===== src/rtl/out_port_fifo_pkg.sv =====
// Shared constants for the core bus and the output-port FIFO.
// Also provides a constant log2 helper used to size pointers.
package out_port_fifo_pkg;

    localparam int unsigned P_BUS_WIDTH = 16;

    function automatic int unsigned clog2(input int unsigned value);
        int unsigned res;
        res = 0;
        while ((64'd1 << res) < 64'(value)) begin
            res = res + 1;
        end
        return res;
    endfunction

endpackage


===== src/rtl/out_port_fifo.sv =====
// Output-port FIFO: buffers core out_port words strobed by outEn and
// presents them show-ahead to a valid/ready consumer, with a sticky overflow flag.
module out_port_fifo
    import out_port_fifo_pkg::*;
#(
    parameter int unsigned BUS_WIDTH = P_BUS_WIDTH,
    parameter int unsigned DEPTH     = 8,
    localparam int unsigned ADDR_W   = clog2(DEPTH)
) (
    input  logic                 i_clk,
    input  logic                 i_rst_n,
    input  logic                 i_wr_en,
    input  logic [BUS_WIDTH-1:0] i_wr_data,
    output logic                 o_full,
    output logic                 o_rd_valid,
    input  logic                 i_rd_ready,
    output logic [BUS_WIDTH-1:0] o_rd_data,
    output logic [ADDR_W:0]      o_count,
    output logic                 o_overflow,
    input  logic                 i_clr_ovf
);

    logic [BUS_WIDTH-1:0] r_mem [DEPTH];
    logic [ADDR_W-1:0]    r_wr_ptr;
    logic [ADDR_W-1:0]    r_rd_ptr;
    logic [ADDR_W:0]      r_count;
    logic                 r_overflow;

    logic                 w_full;
    logic                 w_empty;
    logic                 w_pop;
    logic                 w_push;
    logic                 w_drop;
    logic [ADDR_W:0]      w_count_nxt;

    assign w_full  = (r_count == (ADDR_W + 1)'(DEPTH));
    assign w_empty = (r_count == '0);

    // A pop frees a slot on the same edge, so a write at full still fits.
    assign w_pop  = !w_empty && i_rd_ready;
    assign w_push = i_wr_en && (!w_full || w_pop);
    assign w_drop = i_wr_en && w_full && !w_pop;

    always_comb begin
        w_count_nxt = r_count;
        unique case ({w_push, w_pop})
            2'b10:   w_count_nxt = r_count + 1'b1;
            2'b01:   w_count_nxt = r_count - 1'b1;
            default: w_count_nxt = r_count;
        endcase
    end

    always_ff @(posedge i_clk or negedge i_rst_n) begin
        if (!i_rst_n) begin
            r_wr_ptr   <= '0;
            r_rd_ptr   <= '0;
            r_count    <= '0;
            r_overflow <= 1'b0;
        end else begin
            if (w_push) begin
                r_wr_ptr <= r_wr_ptr + 1'b1;
            end
            if (w_pop) begin
                r_rd_ptr <= r_rd_ptr + 1'b1;
            end
            r_count <= w_count_nxt;
            if (w_drop) begin
                r_overflow <= 1'b1;
            end else if (i_clr_ovf) begin
                r_overflow <= 1'b0;
            end
        end
    end

    // Storage is deliberately not reset; the output mask hides stale contents.
    always_ff @(posedge i_clk) begin
        if (w_push) begin
            r_mem[r_wr_ptr] <= i_wr_data;
        end
    end

    assign o_full     = w_full;
    assign o_rd_valid = !w_empty;
    assign o_rd_data  = w_empty ? '0 : r_mem[r_rd_ptr];
    assign o_count    = r_count;
    assign o_overflow = r_overflow;

endmodule

===== config.mk =====
export PLATFORM = ihp-sg13g2
export DESIGN_NAME = out_port_fifo
export DESIGN_NICKNAME = d
export VERILOG_FILES = /design/src/rtl/out_port_fifo_pkg.sv /design/src/rtl/out_port_fifo.sv
export SDC_FILE = /design/constraint.sdc
export NUM_CORES = 1
export LEC_CHECK = 0
export BUFFER_PORTS_ARGS = -buffer_cell sg13g2_buf_2
export CORE_UTILIZATION = 55
export DETAILED_ROUTE_END_ITERATION = 10
export HOLD_SLACK_MARGIN = 0.1
export PLACE_DENSITY = 0.76
export SETUP_SLACK_MARGIN = 0.4
export SLEW_MARGIN = 25
export SYNTH_ARGS = -nofsm -noshare
export SYNTH_HDL_FRONTEND = slang
export SYNTH_SLANG_ARGS = --single-unit
export TNS_END_PERCENT = 100

===== constraint.sdc =====
create_clock -name i_clk -period 1.7 [get_ports i_clk]
set_input_delay 0.17 -clock i_clk [delete_from_list [all_inputs] [get_ports i_clk]]
set_output_delay 0.17 -clock i_clk [all_outputs]
set_load 0.1 [all_outputs]

### Yosys cells after proc, flatten, opt, wreduce, memory -nomap -nowiden

Memory sizes are Yosys's and may differ from the RTL's.
Cells that the tools add are included.

| word-level totals | value |
|---|---|
| register bits | 11 |
| latch bits | 0 |
| bits in writable memories | 128 |
| bits in read-only memories | 0 |
| input bits | 21 |
| output and inout bits | 23 |
| word-level logic and storage cells | 29 |
| memories | 1 |

| operators by class | value |
|---|---|
| $add $sub $neg | 4 |
| multipliers | 0 |
| div/mod/pow operators | 0 |
| order comparisons | 0 |
| equal/unequal tests | 3 |
| shifts and indexed selects | 0 |
| multiplexer cells | 6 |
| bitwise gates (word level) | 0 |
| reduce and logical (&&, ||, !) cells | 11 |

Memories:

| memory | words | bits a word | rd ports | clocked after memory_dff | wr ports | RTL line | text |
|---|---|---|---|---|---|---|---|
| r_mem | 8 | 16 | 1 | 0 | 1 | out_port_fifo.sv:23 | `logic [BUS_WIDTH-1:0] r_mem [DEPTH];` |

Operators with widths:

| kind | number |
|---|---|
| 16-bit two-way mux | 1 |
| 4-bit case mux with 2 select lines | 1 |
| 3-bit by 1-bit adder with 3-bit output (second input constant) | 2 |
| 4-bit by 1-bit adder with 4-bit output (second input constant) | 1 |
| 4-bit == test (second input constant) | 1 |
| 1-bit logical AND | 4 |
| 4-bit zero test | 1 |
| 1-bit two-way mux | 4 |
| 2-bit nonzero test | 2 |
| 4-bit by 1-bit subtractor with 4-bit output (second input constant) | 1 |
| 1-bit zero test | 3 |
| 2-bit by 1-bit == test with 1-bit output (second input constant) | 1 |
| 2-bit == test (second input constant) | 1 |
| 1-bit logical OR | 1 |

### Longest topological paths before layout

Gate-level depths: netlist of the first run.

| depth | value |
|---|---|
| word-level depth | 7 |
| gate-level depth with buffers | 7 |
| mapped depth without buffers | 4 |

### Worst setup path before layout of the first run

No wires, ideal clock.

| timing path | value |
|---|---|
| kind | register -> output |
| from | reg r_count[3], in the netlist o_count[3] |
| to | out o_rd_data[4] |
| arrival | 1.484 ns |
| data required time | 1.530 ns |
| setup slack | 0.046 ns |
| stages on the path, launching flop included | 7 |
| path buffers | 2 |
| path through | dfrbpq_1 > buf_4 > nor4_2 > nor2_1 > buf_2 > a22oi_1 > inv_1 |

| between the ends | value |
|---|---|
| word-level cells in the longest chain between the ends | 2 |

Ends and longest elaborated chain:

| element | RTL line | text |
|---|---|---|
| start, declared | out_port_fifo.sv:26 | `logic [ADDR_W:0] r_count;` |
| start signal, assigned | out_port_fifo.sv:66 | `r_count <= w_count_nxt;` |
| 4-bit zero test | out_port_fifo.sv:37 | `assign w_empty = (r_count == '0);` |
| 16-bit two-way mux | out_port_fifo.sv:84 | `assign o_rd_data = w_empty ? '0 : r_mem[r_rd_ptr];` |
| end, declared | out_port_fifo.sv:17 | `output logic [BUS_WIDTH-1:0] o_rd_data,` |

Every way passes these cells.

### Worst setup path in the final report of the first run

| timing path | value |
|---|---|
| from | reg r_count[0], in the netlist o_count[0] |
| to | out o_rd_data[14] |

Same word-level chain as after synthesis.

==> metrics.md, run 1 <==
| Metric | Value |
|---|---|
| Outcome | finished, violations left |
| Failing checks | max-fanout violations |
| Skew final | between 0.02 and 0.025 ns |
| Rel. slew slack | 0.892 |
| Area Growth Syn to Fin | 34.7% |
| DRC Markers | 0 |
| Maximum clock insertion buffer count | 3 |
| Clock transition at path regs | 0.03 ns |
| Largest net degree at the start of global routing | 17 |
| Pwr/cell area | roughly 1100 nW/µm² |
| Critical path arrival | ~1.4 ns |
| Dpl hpwl | 13600 µm |
| Critical Path End Type | output port |
| RSZ-0062 raised after global routing | yes |
| IO Port Bufs | 43 |
| Antenna violations before repair | 0 |
| Vias | around 4200 |
| Most frequent cell after synthesis | dfrbpq_1 |
| Tcrit/Tclk final | 0.910 |
| Drt first pass iters | 4 |
| Routed len/inst | approximately 30 µm |
| Root buffer cell | buf_8 |
| Setup TNS | 0 ns |
| Ratio of cells with drive above 1 in the final layout | 0.248 |
| Post-route minimum period | 1.55 ns |
| Max Slew Vio Count | 0 |
| Max-capacitance violation count | 0 |
| Worst IR Drop VDD | roughly 0.011 V |
| All-Layer GR Usage | 0.0860 |
| Seq/Total Area, Yosys | 0.568 |
| Grt total ovfl | 0 |
| IO Pins | 44 |
| # fillers | roughly 700 |
| CTS tree | built |
| Via count of the first global-routing pass | roughly 4500 |
| Die area | around 33000 µm² |
| Die W | around 180 µm |
| Antenna Nets Post-Route | 0 |
| Endpoints failing hold | 0 |
| Critical setup path kind | flip-flop to output port |
| Critical Path Source Type | flip-flop |
| Post-synthesis register bit count | 139 |
| Num CTS Buffers | 49 |
| Fin worst setup slack | around 0.15 ns |
| First DRT Iteration DRCs | between 200 and 250 |
| Synth top area cells | dfrbpq_1 (57%), mux2_1 (18%), mux4_1 (10%) |
| CP Data Required Time | 1.53 ns |
| Skew-Pair Late Insertion Delay | between 0.3 and 0.4 ns |
| H-Tree Depth | 5 |
| Synth Flop Type | dfrbpq_1 |
| First-pass GRT wire length | about 33000 µm |
| Dpl ws | around 0.23 ns |
| Tapcells | 0 |
| Worst-margin pin slew | between 0.2 and 0.3 ns |
| Netlist cell types | 33 |
| Chip height | approximately 180 µm |
| Routed wire length | approximately 22000 µm |
| Antenna cells | 0 |
| Peak fanout along the critical path | 8 |
| Setup violations, final | 0 |
| Vias per Instance | about 5.9 |
| Worst hold path type | flip-flop to flip-flop |
| Starting Density | 0.566 |
| Synth area leader | dfrbpq_1 |
| Core area | 21200 µm² |
| Post-synthesis cell area | 12000 µm² |
| Final #Nets | around 730 |
| Max-fanout violation count | 1 |
| Yosys warning total | 1 |
| Syn avg cell area | about 27 µm² |
| # rows | 38 |
| F_max | 0.647 GHz |
| Synth top area share | 0.568 |
| GP Congestion | approximately 0.46 |
| CTS sink count | ~140 |
| List of most frequent post-synthesis cells | dfrbpq_1 (139), mux2_1 (121), mux4_1 (32), inv_1 (21), a22oi_1 (19) |
| Synth Instances | around 440 |
| P_leak | 0.494 µW |
metal layers:
| metal | wire length (µm) | global-route usage |
|---|---|---|
| Metal2 | 12100 | 0.220 |
| Metal3 | 9100 | 0.133 |
| Metal4 | 770 | 0.000806 |
| Metal5 | 26 | 0 |
metrics by stage:
step / hold slack, ns / area, µm² / power [µW] / utilization / instances
3_3_place_gp: 0.279 / 13200 / 13300 / 0.626 / 603
6_report: 0.301 / 16200 / 18500 / 0.763 / 721
4_1_cts: 0.294 / 15700 / 18300 / 0.742 / 702
3_5_place_dp: 0.287 / 13200 / 13500 / 0.626 / 603
2_1_floorplan: 0.251 / 13000 / 11800 / - / 571
5_1_grt: 0.282 / 16200 / 19200 / 0.763 / 721
layout by cell type, fill, tap and decap left out, types with 2 or more instances in the layout:
cell type      instances
a21oi_1                3
a221oi_1               2
a22oi_1               19
and3_2                 2
buf_1                 31
buf_16                29
buf_2                 37
buf_4                  9
buf_8                 63
dfrbpq_1             133
dfrbpq_2               6
dlygate4sd3_1         20
inv_1                 15
inv_2                  5
inv_4                 12
mux2_1               121
mux2_2                 7
mux4_1                32
nand2_1                4
nand2_2                3
nand2b_1               2
nand3_1                5
nand4_1                2
nor2_1                 7
nor2b_1                4
nor3_1                 2
nor4_2                 2
o21ai_1                2
or2_1                  2
tiehi                128
xnor2_1                3
xor2_1                 2
worst max-delay path, stage by stage (launching register included):
cell and delay [ns]:
dfrbpq_2 0.19, nor4_2 0.23, nor2_2 0.14, buf_8 0.12, a22oi_1 0.17, inv_4 0.06, buf_16 0.09
sequential cells by signal, indices dropped and copies added (netlist names):
signal,count
o_overflow,1
r_rd_ptr,3
o_count,4
r_wr_ptr,3
r_mem,128
final cells by class:
cell class	count	area, µm²	share of cell area
clock buffer	50	1510	0.0936
timing repair buffer	139	2310	0.143
sequential	139	6820	0.422
tie	128	929	0.0575
inverter	21	189	0.0117
clock inverter	11	59.9	0.00371
multi-input combinational	233	4330	0.268
power by group:
part	switching [µW]	total, µW	internal, µW
registers	626	7280	6660
logic	3370	7230	3860
clock network	1210	4020	2810
total	5200	18500	13300
timing repair:
action | 4_1_cts | 5_1_grt
endpoints found under the hold margin | 136 | 0
pin swaps | 12 | 11
hold buffers | 20 | 0
endpoints found under the setup margin | 144 | 145
gates resized for setup | 68 | 43
setup buffers | 18 | 19
cell families (layout without fill, tap and decap cells):
| group | Yosys count | after routing | synth area share |
|---|---|---|---|
| XOR/XNOR | 5 | 5 | 0.00605 |
| other | 1 | 128 | 0.000605 |
| AND/OR/NAND/NOR | 40 | 40 | 0.0322 |
| AO/OA/AOI/OAI | 28 | 28 | 0.0257 |
| buffers and inverters | 71 | 221 | 0.0708 |
| flip-flops | 139 | 139 | 0.568 |
| multiplexers | 160 | 160 | 0.297 |
final timing paths:
path | end | slack, ns | cells after the start | from
max | o_rd_data[14] | 0.15 | 6 | o_count[0]$_DFFE_PN0P_
min | r_wr_ptr[0]$_DFFE_PN0P_ | 0.30 | 1 | r_wr_ptr[0]$_DFFE_PN0P_
max reg2reg | r_mem[3][11]$_DFFE_PP_ | 0.31 | 9 | o_count[1]$_DFFE_PN0P_
min reg2reg | r_wr_ptr[0]$_DFFE_PN0P_ | 0.30 | 1 | r_wr_ptr[0]$_DFFE_PN0P_
max in group asynchronous | r_rd_ptr[2]$_DFFE_PN0P_ | 1.03 | 3 | i_rst_n
min in group asynchronous | o_count[1]$_DFFE_PN0P_ | 0.38 | 2 | i_rst_n
Note: power is estimated with default switching activity, not from simulation.
==> run 2: changes to the inputs <==
- BUFFER_PORTS_ARGS: -buffer_cell sg13g2_buf_2 -> default
- DONT_BUFFER_PORTS: default -> 1
- GPL_TIMING_DRIVEN: default -> 0
- PLACE_DENSITY: 0.76 -> 0.74
==> run 2 against run 1 <==
  * The flow finishes with violations (max-fanout violations, negative setup slack)
  * Clock skew fell by 0.012 ns
  * Power is 2.9% lower
  * Critical path depth grew 7
  * Wire length rose by 8.4%
  * Design area increased by 4.7%
  * Clock power is essentially flat
  * Critical path type unchanged
  * Critical endpoint is now o_rd_valid
  * Largest power group unchanged
==> metrics.md, run 2 (synthesized netlist as in run 1, its figures left out) <==
| Metric | Value |
|---|---|
| Core area | 21200 µm² |
| # fillers | around 660 |
| GRT Metal4 Usage | 0.00551 |
| Num CTS Buffers | 49 |
| Critical Path Stages | 13 |
| Dpl hpwl | 13700 µm |
| Placed cells | 591 |
| Critical setup path kind | flip-flop to output port |
| WHS Endpoint | r_mem[0][4]$_DFFE_PP_ |
| Routed wire length | approximately 24000 µm |
| Outcome | finished, violations left |
| Chip height | around 180 µm |
| Grt total ovfl | 0 |
| Post-route minimum period | approximately 2 ns |
| Max Slew Vio Count | 0 |
| Fin cells | about 730 |
| # rows | 38 |
| Cell mode on critical path | buf_2 |
| Buf/Inv on CP | 12 |
| Ratio of cells with drive above 1 in the final layout | 0.261 |
| First DRT Iteration DRCs | 238 |
| F_max | between 0.5 and 0.6 GHz |
| DP Area | ~13000 µm² |
| IO Pins | 44 |
| Sequential Area | 6820 µm² |
| CP max stage delay | 0.31 ns |
| Max-fanout violation count | 1 |
| Worst IR Drop VDD | ~0.0095 V |
| Skew final | just under 0.008 ns |
| Die W | around 180 µm |
| Crit-path slowest cell | dfrbpq_2 |
| Critical path arrival | approximately 1.8 ns |
| Worst hold path type | input port to flip-flop |
| Tcrit/Tclk final | 1.17 |
| CP Data Required Time | between 1.5 and 2 ns |
| Wl on Metal2 | between 10000 and 15000 µm |
| Grt Metal3 use | 0.146 |
| Worst path top cell family by delay | buffers and inverters |
| RSZ-0062 raised after global routing | yes |
| Tapcells | 0 |
| Critical Path Source Type | flip-flop |
| Fin area | approximately 17000 µm² |
| R2R depth | 16 |
| Skew-Pair Late Insertion Delay | 0.37 ns |
| Starting Density | 0.566 |
| Rel. slew slack | 0.824 |
| HP Start | i_wr_data[4] |
| Antenna violations before repair | 0 |
| CTS tree | built |
| Commonest non-fill, non-tap cells in the layout | dfrbpq_1 (135), tiehi (128), mux2_1 (121) |
| GRT busiest layer | Metal2 |
| Metal3 WL | roughly 9900 µm |
| Critical Path End Type | output port |
| CTS sink count | roughly 140 |
| Pwr/cell area | 1060 nW/µm² |
| H-Tree Depth | 5 |
| CP Cell Sequence | buf_16 > buf_16 > nor4_2 > buf_1 > buf_2 > buf_2 > buf_2 > buf_2 > buf_2 > buf_2 > buf_2 > buf_8 > inv_16 |
| Die area | between 30000 and 40000 µm² |
| IO Port Bufs | 0 |
| R2R Setup Slk | -0.16 ns |
| Routed len/inst | between 30 and 40 µm |
| Endpoints failing hold | 0 |
| Failing checks | max-fanout violations, negative setup slack |
| Max-capacitance violation count | 0 |
| Most common cell after layout, fill and taps aside | dfrbpq_1 |
| Antenna Nets Post-Route | 0 |
| Worst-margin pin slew | 0.441 ns |
| Metal4 wire length | ~720 µm |
| Vias | around 4300 |
| All-Layer GR Usage | 0.0946 |
| Peak fanout along the critical path | 6 |
| Max FFs per register | around 130 |
| Clock transition at path regs | ~0.03 ns |
| Largest net degree at the start of global routing | 17 |
| Vias per Instance | slightly below 6 |
| Reg with most FFs | r_mem |
| GP Congestion | roughly 0.47 |
| Drt first pass iters | 4 |
| First-pass GRT wire length | 35400 µm |
| Via count of the first global-routing pass | 4784 |
| Total power | 18000 µW |
| Dpl ws | -0.276 ns |
| DRC Markers | 0 |
| Fin worst setup slack | -0.290 ns |
| Worst Hold Depth | 2 |
| Maximum clock insertion buffer count | 3 |
| Metal2 usage | 0.237 |
| RR Endpoint | o_count[0]$_DFFE_PN0P_ |
| Final #Nets | 744 |
| Antenna cells | 0 |
| Area Growth Syn to Fin | 41.1% |
| Area of the multi-input gates | approximately 4400 µm² |
| P_leak | about 0.47 µW |
| Setup violations, final | slightly above 100 |
| Reg-to-Reg Start | o_count[2]$_DFFE_PN0P_ |
| Root buffer cell | buf_8 |
==> run 2: cell count changes in the layout (fill, tap and decap cells not counted), sizes merged <==
cell | before | now
buf | 169 | 182
dlygate4sd3 | 20 | 19
==> run 2: timing repair <==
action,CTS,global route
setup buffers,47,14
setup endpoints to repair,149,153
hold buffers,19,0
gates resized for setup,128,19
endpoints found under the hold margin,123,0
pin swaps,20,10
==> run 2: final cells by class <==
cell class	instances	area share
buffer	50	0.0578
clock buffer	50	0.0894
clock inverter	11	0.00354
inverter	21	0.0144
multi-input combinational	233	0.257
sequential	139	0.403
tie	128	0.0549
timing repair buffer	101	0.119
==> run 2: how the worst max path moves through the flow <==
stage,end,slack [ns],startpoint
2_1_floorplan,o_rd_data[14],0.36,o_count[0]$_DFFE_PN0P_
3_3_place_gp,o_rd_data[13],0.09,o_count[0]$_DFFE_PN0P_
3_5_place_dp,o_rd_data[13],-0.28,o_count[3]$_DFFE_PN0P_
4_1_cts,o_rd_data[13],-0.21,o_count[3]$_DFFE_PN0P_
5_1_grt,o_rd_valid,-0.35,o_count[2]$_DFFE_PN0P_
6_report,o_rd_valid,-0.29,o_count[2]$_DFFE_PN0P_
==> run 2: power by group <==
group          switching [µW]  internal, µW  total (µW)
clock network            1210          2810        4020
registers                 703          6650        7360
logic                    3330          3280        6610
==> run 2: routing by layer <==
metal | up-vias | share of wire
Metal4 | 2 | 0.030
Metal1 | 2199 | -
Metal2 | 2062 | 0.56
Metal5 | - | 0.00029
Metal3 | 82 | 0.41
==> run 2: per-stage QoR <==
stage	util	hold WS (ns)	setup TNS, ns
2_1_floorplan	-	0.251	0
3_3_place_gp	0.614	0.257	0
3_5_place_dp	0.621	0.257	-4.62
4_1_cts	0.785	0.100	-2.91
5_1_grt	0.799	0.108	-16.89
6_report	0.799	0.123	-7.25
